### config.mk
export PLATFORM = ihp-sg13g2
export DESIGN_NAME = blake2_input_driver
export DESIGN_NICKNAME = d
export VERILOG_FILES = /design/src/rtl/blake2_input_driver.sv
export SDC_FILE = /design/constraint.sdc
export NUM_CORES = 1
export LEC_CHECK = 0
export BUFFER_PORTS_ARGS = -buffer_cell sg13g2_buf_2
export CORE_MARGIN = 22
export CORE_UTILIZATION = 55
export CTS_CLUSTER_DIAMETER = 80
export CTS_CLUSTER_SIZE = 4
export DETAILED_ROUTE_END_ITERATION = 8
export PLACE_DENSITY_LB_ADDON = 0.1
export SYNTH_ARGS = -nofsm -noshare
export SYNTH_HDL_FRONTEND = slang
export SYNTH_SLANG_ARGS = --single-unit
### constraint.sdc
create_clock -name clk -period 15 [get_ports clk]
set_input_delay 2.25 -clock clk [delete_from_list [all_inputs] [get_ports clk]]
set_output_delay 2.25 -clock clk [all_outputs]
set_load 0.005 [all_outputs]
### src/rtl/blake2_input_driver.sv
// Blake2 input-stream driver: serialises parameter sets and 512-bit
// message blocks into the byte-wide valid/cmd/data command stream.
module blake2_input_driver #(
    parameter int BLOCK_BYTES = 64,
    parameter int CFG_BYTES   = 3
) (
    input  logic                     clk,
    input  logic                     reset,
    input  logic                     cfg_v_i,
    output logic                     cfg_ready_o,
    input  logic [7:0]               kk_i,
    input  logic [7:0]               nn_i,
    input  logic [7:0]               ll_i,
    input  logic                     block_v_i,
    output logic                     block_ready_o,
    input  logic [8*BLOCK_BYTES-1:0] block_i,
    input  logic                     block_first_i,
    input  logic                     block_last_i,
    output logic                     valid_o,
    input  logic                     ready_i,
    output logic [1:0]               cmd_o,
    output logic [7:0]               data_o,
    output logic                     msg_done_o,
    output logic                     busy_o
);

    localparam int CW = $clog2(BLOCK_BYTES);
    localparam int SW = 8 * BLOCK_BYTES;

    localparam logic [1:0] CMD_CONF  = 2'd0;
    localparam logic [1:0] CMD_START = 2'd1;
    localparam logic [1:0] CMD_DATA  = 2'd2;
    localparam logic [1:0] CMD_LAST  = 2'd3;

    typedef enum logic [1:0] {
        S_IDLE = 2'd0,
        S_CFG  = 2'd1,
        S_BLK  = 2'd2
    } state_t;

    state_t          state_q;
    state_t          state_d;
    logic [CW-1:0]   cnt_q;
    logic [SW-1:0]   sh_q;
    logic            first_q;
    logic            last_q;
    logic            in_msg_q;
    logic            msg_done_q;

    logic            cfg_acc;
    logic            blk_acc;
    logic            xfer;
    logic            cfg_end;
    logic            blk_end;

    assign cfg_ready_o   = (state_q == S_IDLE) & ~in_msg_q;
    assign block_ready_o = (state_q == S_IDLE) & ~(cfg_v_i & cfg_ready_o);

    assign cfg_acc = cfg_v_i & cfg_ready_o;
    assign blk_acc = block_v_i & block_ready_o;
    assign xfer    = valid_o & ready_i;
    assign cfg_end = cnt_q == CW'(CFG_BYTES - 1);
    assign blk_end = cnt_q == CW'(BLOCK_BYTES - 1);

    // State register.
    always_ff @(posedge clk or posedge reset) begin
        if (reset) begin
            state_q <= S_IDLE;
        end else begin
            state_q <= state_d;
        end
    end

    // Next state: leave IDLE on an accept, return after the final byte.
    always_comb begin
        state_d = state_q;
        unique case (state_q)
            S_IDLE: begin
                if (cfg_acc) begin
                    state_d = S_CFG;
                end else if (blk_acc) begin
                    state_d = S_BLK;
                end
            end
            S_CFG: begin
                if (xfer && cfg_end) begin
                    state_d = S_IDLE;
                end
            end
            S_BLK: begin
                if (xfer && blk_end) begin
                    state_d = S_IDLE;
                end
            end
            default: state_d = S_IDLE;
        endcase
    end

    // Shift register, byte counter and message tracking.
    always_ff @(posedge clk or posedge reset) begin
        if (reset) begin
            sh_q       <= '0;
            cnt_q      <= '0;
            first_q    <= 1'b0;
            last_q     <= 1'b0;
            in_msg_q   <= 1'b0;
            msg_done_q <= 1'b0;
        end else begin
            msg_done_q <= xfer & (state_q == S_BLK) & blk_end & last_q;
            if (cfg_acc) begin
                sh_q  <= {{(SW - 24){1'b0}}, ll_i, nn_i, kk_i};
                cnt_q <= '0;
            end else if (blk_acc) begin
                sh_q    <= block_i;
                cnt_q   <= '0;
                first_q <= block_first_i;
                last_q  <= block_last_i;
                if (block_first_i) begin
                    in_msg_q <= 1'b1;
                end
            end else if (xfer) begin
                sh_q  <= sh_q >> 8;
                cnt_q <= cnt_q + CW'(1);
                if ((state_q == S_BLK) && blk_end && last_q) begin
                    in_msg_q <= 1'b0;
                end
            end
        end
    end

    // Stream outputs decoded from the registered state and counter.
    always_comb begin
        valid_o    = 1'b0;
        busy_o     = 1'b0;
        cmd_o      = CMD_CONF;
        data_o     = 8'h00;
        msg_done_o = msg_done_q;
        unique case (state_q)
            S_IDLE: begin
                valid_o = 1'b0;
            end
            S_CFG: begin
                valid_o = 1'b1;
                busy_o  = 1'b1;
                cmd_o   = CMD_CONF;
                data_o  = sh_q[7:0];
            end
            S_BLK: begin
                valid_o = 1'b1;
                busy_o  = 1'b1;
                data_o  = sh_q[7:0];
                if ((cnt_q == '0) && first_q) begin
                    cmd_o = CMD_START;
                end else if (blk_end && last_q) begin
                    cmd_o = CMD_LAST;
                end else begin
                    cmd_o = CMD_DATA;
                end
            end
            default: valid_o = 1'b0;
        endcase
    end

endmodule

==> impl_metrics.tcl, run 1 <==
set metrics [dict create \
    wl_per_cell_um 30.6 \
    maxSlewHeadroom_pct 83.2 \
    die_width_um 339 \
    totalNegativeSetupSlack_ns 0 \
    grt_overflow 0 \
    cts_buffer_depth 4 \
    cpMaxStageDelayCell "nor2b_1" \
    cts_post_setup_buffers_inserted 0 \
    synth_top_area_share_pct 53.8 \
    first_global_vias 25200 \
    period_minus_slack_ns 4.92 \
    top_level_ports 558 \
    cp-start-kind "input port" \
    slew_viol_final 0 \
    tritoncts_buffers 180 \
    route.antenna.remaining_nets 0 \
    final_cell_area_um2 60100 \
    detailedRoute.firstIterationViolations 1611 \
    antenna_found_initial 0 \
    fin_worst_skew_ns 0.0109 \
    critical_path.max_stage_delay_ns 0.18 \
    dr.pass1.iters 5 \
    irDropWorstVdd_mv 1.93 \
    timing.critical_path.cells "buf_2 > nor2b_1 > nor2_1 > buf_2" \
    drv_fanout 1 \
    ys_top_cells_by_area "dfrbpq_1, a22oi_1, o21ai_1" \
    remaining_drc_errors 0 \
    multi_input_comb_area_um2 15400 \
    rsz0062_at_grt "no" \
    gate_count_of_the_mapped_netlist 2927 \
    yosysUniqueCellTypes 29 \
    rows 77 \
    fin_crit_sh_pct 32.8 \
    wirelength_um 117000 \
    n_antenna_cell 0 \
    timing.setup.critical_path_class "input port to output pin" \
    nFillCells 3888 \
    final-seq-area_um2 25700 \
    leakage_uw 2.11 \
    metal3_wirelength_um 53500 \
    grt_use_total_pct 13.0 \
    final-setup-viol-count 0 \
    portBuffers 557 \
    critical_path.max_fanout 5 \
    failed_checks "max-fanout violations" \
    number_of_synthesized_register_bits 524 \
    yosys-top-cells-count "o21ai_1, dfrbpq_1, a22oi_1" \
    main_synth_ff_type "dfrbpq_1" \
    syn-cell-area_um2 47700 \
    largest_net_degree_at_the_start_of_global_routing 17 \
    cellPowerDensity_nw_per_um2 91.3 \
    nNetsFinal 4382 \
    holdCritPathClass "register to register" \
    viasPerCell 6.31 \
    critical_path.endpoint_type "output pin" \
    floorplan.initialDensity_pct 55.7 \
    yosysWarningCount 1 \
    ctsHoldBuffers 0 \
    report.final.hold_viol_count 0 \
    dieArea_um2 115000 \
    metal4RoutedLength_um 5050 \
    placement.cell_area_um2 51800 \
    post_route_cells_drive_above_1_share_pct 19.3 \
    outcome "finished with violations" \
    clk-insertion-delay-late_ns 0.39 \
    critPathMostFrequentCell "buf_2" \
    r2r_setup_slack_ns 11.94 \
    gpl.final_weighted_congestion 0.611 \
    post-synth-top-area-cell "dfrbpq_1" \
    cts_tree "built" \
    core_region_area_um2 85600 \
    cts.repair.resized 0 \
    post-synth-top-count-cell "o21ai_1" \
    sequential_fraction_of_the_synthesis_area_pct 53.8 \
    worst-slew-pin-transition_ns 0.421 \
    syn-mean-instance-area_um2 16.3 \
    dp.final_hpwl_um 93000 \
    die_height_um 339 \
    detailroute.via_count 24200 \
    tapcell.inserted 0 \
    syn-num-nets 3470 \
    clock.fmax_mhz 203 \
    clkSlewWorstSetupHoldPaths_ns 0.02 \
    wl_metal2_um 58900 \
    ctsHtreeMaxLevel 5 \
    root_buffer "buf_16" \
    worstPathArrival_ns 2.67 \
    grt_first_pass_wirelength_um 177000 \
    flow.area_growth_from_synthesis_pct 26.1 \
    max_cap_violations 0 \
    clock_sink_count 524 \
    worstPathRequired_ns 12.75 \
]
cell families (layout without fill, tap and decap cells):
family	Yosys count	after routing	synth area share [%]
multiplexers	1	1	0.0381
AND/OR/NAND/NOR	580	580	9.43
AO/OA/AOI/OAI	1074	1074	22.6
flip-flops	524	524	53.8
XOR/XNOR	4	4	0.122
buffers and inverters	744	1657	14.0
routing by layer:
metal	vias up	track usage, %	part of all wire, %
Metal1	12200	-	-
Metal2	11400	31.5	50
Metal3	684	21.1	46
Metal4	2	0.334	4.3
Metal5	-	0	0
flip-flops by register name, indices dropped and copies added, names as in the netlist:
name and flops:
in_msg_q 1, first_q 1, msg_done_o 1, sh_q 512, state_q 2, last_q 1
cnt_q 6
final cells by class:
class | instances | area share [%]
Inverter | 486 | 4.40
Clock buffer | 183 | 13.8
Multi-Input combinational cell | 1659 | 25.5
Sequential cell | 524 | 42.7
Timing Repair Buffer | 988 | 13.6
power by group:
| part | switching (uW) | total, uW | internal (uW) |
|---|---|---|---|
| Clock | 598 | 2370 | 1770 |
| Sequential | 159 | 2570 | 2410 |
| Combinational | 315 | 555 | 240 |
critical path, delay by kind of cell:
kind,cells,cell delay (ns)
buffers and inverters,2,0.17
AND/OR/NAND/NOR,2,0.26
worst paths after layout:
path,startpoint,endpoint,depth (start not counted)
min in group asynchronous,reset,sh_q[271],2
min,sh_q[3],sh_q[3],2
max reg2reg,state_q[1],sh_q[390],15
min reg2reg,sh_q[3],sh_q[3],2
max in group asynchronous,reset,sh_q[109],11
max,cfg_v_i,block_ready_o,4
stage by stage:
stage,instances,utilization [%],hold slack (ns),power [uW],setup WS (ns)
CTS,3840,70.2,0.289,5490,10.09
global placement,3657,60.5,0.278,3090,10.09
finish,3840,70.2,0.286,5490,10.08
floorplan,2927,-,0.265,3010,3.74
global route,3840,70.2,0.302,5660,10.03
detailed placement,3657,60.5,0.283,3110,10.09
placed cells by master, fill, tap and decap left out, types with 19 or more instances in the layout:
| master | netlist | final |
|---|---|---|
| buf_2 | 85 | 557 |
| nand3_1 | 28 | 28 |
| inv_1 | 486 | 486 |
| o21ai_1 | 534 | 534 |
| a22oi_1 | 504 | 504 |
| nand2_1 | 483 | 483 |
| and2_1 | 19 | 19 |
| buf_16 | 3 | 183 |
| a21o_1 | 32 | 32 |
| nand3b_1 | 26 | 26 |
| dfrbpq_1 | 524 | 524 |
| buf_1 | 14 | 431 |
(Power assumes the default switching activity.)
==> run 2: changes to the inputs <==
- ABC_AREA: not set -> 1
- CORE_UTILIZATION: 55 -> 51
- clock period: 15 -> 4.2 ns (I/O delays scaled with it)
==> impl_metrics.tcl, run 2 <==
set metrics [dict create \
    yosysWarningCount 1 \
    slew_viol_final 0 \
    die_width_um 354 \
    layout.cells.most_common "nand2_1" \
    cts_post_setup_buffers_inserted 0 \
    final-setup-viol-count 0 \
    die_height_um 354 \
    irDropWorstVdd_mv 5.60 \
    cellPowerDensity_nw_per_um2 391 \
    grt_overflow 0 \
    leakage_uw 2.60 \
    clkSlewWorstSetupHoldPaths_ns 0.02 \
    portBuffers 557 \
    critical_path.endpoint_type "register" \
    dp.final_hpwl_um 98100 \
    timing.critical_path.cells "xor2_1 > nand2_1 > buf_1 > buf_1 > buf_1 > buf_1 > buf_1 > buf_1 > buf_1 > buf_1 > o21ai_1 > a21oi_1" \
    fin_worst_skew_ns 0.0103 \
    preCtsSetupSlack_ns 1.50 \
    post_route_utilization_pct 64.8 \
    gate_count_of_the_mapped_netlist 3050 \
    final_critical_path_setup_slack_ns 1.67 \
    post_route_cells_drive_above_1_share_pct 23.5 \
    yosysUniqueCellTypes 24 \
    syn-cell-area_um2 49100 \
    ys_top_cells_by_area "dfrbpq_1, nand2_1, o21ai_1" \
    viasPerCell 5.99 \
    holdCritPathClass "register to register" \
    cp-start-kind "register" \
    gpl.final_weighted_congestion 0.617 \
    flow.area_growth_from_synthesis_pct 25.2 \
    ctsHtreeMaxLevel 5 \
    outcome "finished with violations" \
    floorplan.initialDensity_pct 51.7 \
    worstPathRequired_ns 4.46 \
    cts.repair.resized 0 \
    detailroute.via_count 23800 \
    detailedRoute.firstIterationViolations 1064 \
    sequential_fraction_of_the_synthesis_area_pct 52.3 \
    rows 81 \
    critical_path.max_stage_delay_ns 0.36 \
    top_level_ports 558 \
    grt_use_total_pct 12.5 \
    place.detailed.instances 3798 \
    main_synth_ff_type "dfrbpq_1" \
    core_region_area_um2 94900 \
    max_cap_violations 0 \
    nNetsFinal 4523 \
    largest_register "sh_q" \
    clkPwrFrac_pct 35.3 \
    cts_buffer_depth 4 \
    tapcell.inserted 0 \
    mostFrequentLayoutCells "nand2_1, buf_2, dfrbpq_1" \
    tritoncts_buffers 180 \
    fin_cells 3981 \
    buf_inv_on_cp 8 \
    swShare_pct 24.6 \
    logic_pwr_share_pct 18.8 \
    largest_register_ff_count 512 \
    worstPathArrival_ns 2.78 \
    syn-num-nets 3593 \
    post-synth-top-area-cell "dfrbpq_1" \
    dr.pass1.iters 5 \
    wirelength_um 123000 \
    largest_net_degree_at_the_start_of_global_routing 17 \
    root_buffer "buf_16" \
    seq_power_share_pct 45.9 \
    post-synth-top-count-cell "nand2_1" \
    antenna_found_initial 0 \
    totalNegativeSetupSlack_ns 0 \
    cts_tree "built" \
    n_antenna_cell 0 \
    report.final.hold_viol_count 0 \
    synth_top_area_share_pct 52.3 \
    drv_fanout 1 \
    first_global_vias 25900 \
    grt_first_pass_wirelength_um 184000 \
    critPathMostFrequentCell "buf_1" \
    worst-slew-pin-transition_ns 0.456 \
    clock_sink_count 524 \
    timing.setup.critical_path_class "register to register" \
    internal_power_uw 18100 \
    number_of_synthesized_register_bits 524 \
    failed_checks "max-fanout violations" \
    dieArea_um2 126000 \
    route.antenna.remaining_nets 0 \
    syn-mean-instance-area_um2 16.1 \
    fin_crit_sh_pct 60.1 \
    clock.fmax_mhz 396 \
    ctsHoldBuffers 0 \
    rsz0062_at_grt "no" \
    clk-insertion-delay-late_ns 0.40 \
    worst_path_dominant_cell_family "buffers and inverters" \
    yosys-top-cells-count "nand2_1, dfrbpq_1, o21ai_1" \
    power.net_switching_uw 5920 \
    maxSlewHeadroom_pct 81.8 \
    remaining_drc_errors 0 \
    nFillCells 4717 \
    layout_top_registers "sh_q (512), cnt_q (6), state_q (2)" \
    cpMaxStageDelayCell "nand2_1" \
    wl_per_cell_um 30.9 \
    critical_path.max_fanout 8 \
    period_minus_slack_ns 2.53 \
]
[run 2: path summary, 6_finish.rpt]
kind                             from   endpoint  slack (ns)  depth (start not counted)
setup / recovery           state_q[1]  sh_q[383]        1.67                         12
hold / removal                sh_q[2]    sh_q[2]        0.29                          2
setup reg to reg           state_q[1]  sh_q[383]        1.67                         12
hold reg to reg               sh_q[2]    sh_q[2]        0.29                          2
max in group asynchronous       reset  sh_q[383]        2.40                          7
min in group asynchronous       reset  sh_q[105]        0.60                          3
[run 2: final cells by class]
cell class | count | area, um2 | share of cell area (%)
clock buffer | 183 | 8300 | 13.5
timing repair buffer | 989 | 8210 | 13.4
sequential | 524 | 25700 | 41.7
inverter | 53 | 308 | 0.502
multi-input combinational | 2232 | 19000 | 30.9
[run 2: power by group through the flow]
stage	clock network, uW	logic (uW)	registers, uW
floorplan	0	3830	10800
global route	8740	5110	11200
CTS	8500	4500	11000
detailed placement	0	4420	11000
global placement	0	4300	11000
finish	8490	4530	11000
[run 2: cells by family (layout without fill, tap and decap cells)]
| group | after synthesis | count (layout) | share of synthesized area (%) |
|---|---|---|---|
| DFF | 524 | 524 | 52.3 |
| muxes | 1 | 1 | 0.0369 |
| and+or+nand+nor | 1271 | 1271 | 19.9 |
| xor gates and xnor gates | 1 | 1 | 0.0296 |
| buffers and inverters | 294 | 1225 | 9.06 |
| AOI/OAI and AO/OA | 959 | 959 | 18.7 |
[run 2: worst min-delay path, cell delays in order, from the launching register on]
cell      delay, ns
dfrbpq_1       0.17
nand2_1        0.04
nand2_1        0.04
[run 2: metal layers]
layer / wire length (um) / GRT usage [%]
Metal5: 493 / 0.154
Metal4: 2100 / 0.168
Metal3: 64300 / 23.6
Metal2: 56200 / 26.2
[run 2: stage by stage]
stage	hold slack [ns]	power (uW)	area, um2
finish	0.287	24100	61500
global route	0.305	25000	61500
CTS	0.289	24000	61500
detailed placement	0.284	15500	53200
global placement	0.283	15300	53200
floorplan	0.269	14600	49100
==> run 3: changes to the inputs <==
- clock period: 4.2 -> 2.2 ns (I/O delays scaled with it)
==> impl_metrics.tcl, run 3 (same netlist as run 2, synthesis figures left out) <==
set metrics [dict create \
    clock.fmax_mhz 542 \
    irDropWorstVdd_mv 23.8 \
    nFillCells 4629 \
    wl_metal2_um 56700 \
    root_buffer "buf_16" \
    dieArea_um2 126000 \
    layout_top_registers "sh_q (512), cnt_q (6), state_q (2)" \
    critical_path.max_stage_delay_ns 0.20 \
    cpMaxStageDelayCell "dfrbpq_1" \
    largest_register_ff_count 512 \
    route.antenna.remaining_nets 0 \
    cellPowerDensity_nw_per_um2 743 \
    dr.pass1.iters 5 \
    antenna_found_initial 0 \
    metal4RoutedLength_um 1620 \
    core_region_area_um2 94900 \
    timing.setup.critical_path_class "register to output pin" \
    buf_inv_on_cp 1 \
    drv_fanout 1 \
    remaining_drc_errors 0 \
    final_cell_area_um2 62500 \
    largest_net_degree_at_the_start_of_global_routing 17 \
    rsz0062_at_grt "no" \
    gpl.final_weighted_congestion 0.617 \
    worst-slew-pin-transition_ns 0.337 \
    totalNegativeSetupSlack_ns 0 \
    cp-start-kind "register" \
    die_width_um 354 \
    floorplan.initialDensity_pct 51.7 \
    fin_crit_sh_pct 83.8 \
    worstPathArrival_ns 1.51 \
    clk-insertion-delay-late_ns 0.40 \
    cts_tree "built" \
    placement.cell_area_um2 54100 \
    cts_buffer_depth 4 \
    post_route_cells_drive_above_1_share_pct 25.0 \
    critical_path.endpoint_type "output pin" \
    clock_sink_count 524 \
    ctsHoldBuffers 0 \
    final-setup-viol-count 0 \
    final_critical_path_setup_slack_ns 0.356 \
    rows 81 \
    multi_input_comb_area_um2 19000 \
    n_antenna_cell 0 \
    detailroute.via_count 23900 \
    grt_first_pass_wirelength_um 185000 \
    die_height_um 354 \
    ctsHtreeMaxLevel 5 \
    worst_path_dominant_cell_family "simple AND/OR/NAND/NOR gates" \
    metal3_wirelength_um 65600 \
    failed_checks "max-fanout violations" \
    tapcell.inserted 0 \
    fin_worst_skew_ns 0.0121 \
    first_global_vias 26100 \
    portBuffers 557 \
    critical_path.max_fanout 4 \
    maxSlewHeadroom_pct 86.6 \
    report.final.hold_viol_count 0 \
    wirelength_um 124000 \
    timing.critical_path.cells "nand2_1 > nor2_2 > nand3_1 > nor2_1 > nand2_1 > a21oi_1 > buf_2" \
    final-seq-area_um2 25700 \
    mostFrequentLayoutCells "nand2_1, buf_2, dfrbpq_1" \
    slew_viol_final 0 \
    grt_overflow 0 \
    cts.repair.resized 0 \
    outcome "finished with violations" \
    top_level_ports 558 \
    critPathMostFrequentCell "nand2_1" \
    wl_per_cell_um 30.7 \
    layout.cells.most_common "nand2_1" \
    max_cap_violations 0 \
    leakage_uw 2.56 \
    flow.area_growth_from_synthesis_pct 27.2 \
    grt_use_total_pct 12.6 \
    preCtsSetupSlack_ns 0.402 \
    nNetsFinal 4580 \
    clkSlewWorstSetupHoldPaths_ns 0.02 \
    holdCritPathClass "input port to register" \
    dp.final_hpwl_um 98600 \
    cts_post_setup_buffers_inserted 0 \
    period_minus_slack_ns 1.84 \
    largest_register "sh_q" \
    viasPerCell 5.92 \
    worstPathRequired_ns 1.87 \
    detailedRoute.firstIterationViolations 1022 \
    tritoncts_buffers 181 \
]
## run 3: cell count changes in the layout (fill, tap and decap cells not counted), moves of 2 or more
| cell | before | now |
|---|---|---|
| buf_1 | 424 | 406 |
| buf_16 | 183 | 186 |
| buf_2 | 563 | 605 |
| buf_4 | 2 | 19 |
| buf_8 | 0 | 14 |
| inv_1 | 50 | 52 |
## run 3: layout make-up
type	instances	area share (%)
repair buffers	1045	14.5
clock buffers	185	13.4
clock inverters	3	0.0290
multi-input cells	2232	30.4
flip-flops and latches	524	41.1
inverters	53	0.505
## run 3: stage by stage
| stage | std cells | hold WS, ns | power (uW) | utilization [%] |
|---|---|---|---|---|
| 6_report | 4042 | 0.108 | 46400 | 65.8 |
| 5_1_grt | 4042 | 0.0568 | 48400 | 65.8 |
| 4_1_cts | 4042 | 0.0529 | 46400 | 65.8 |
| 3_5_place_dp | 3854 | 0.284 | 29900 | 56.9 |
| 3_3_place_gp | 3854 | 0.280 | 29500 | 56.9 |
| 2_1_floorplan | 3050 | 0.269 | 27800 | - |
## run 3: final timing paths
path / slack, ns / start / endpoint / depth (start not counted)
worst min register to register: 0.29 / sh_q[7] / sh_q[7] / 2
worst max-delay path: 0.36 / cnt_q[1] / cmd_o[0] / 7
min in group asynchronous: 0.29 / reset / sh_q[198] / 3
max in group asynchronous: 1.22 / reset / sh_q[376] / 6
worst min-delay path: 0.11 / block_i[125] / sh_q[125] / 3
worst max register to register: 0.40 / state_q[1] / sh_q[217] / 9
## run 3: power by group
part	switching, uW	internal, uW
Clock	4180	12200
Combinational	5400	3590
Sequential	1830	19200
Total	11400	35000
## run 3: worst min-delay path: stages
cell     delay (ns)
buf_2          0.06
nand2_1        0.03
a21oi_1        0.05
## run 3: per-layer routing
layer	global-route usage, %	vias up	share of wire (%)
Metal1	-	12500	-
Metal2	26.5	11100	46
Metal3	24.1	342	53
Metal4	0.0671	2	1.3
Metal5	0	-	0.0073
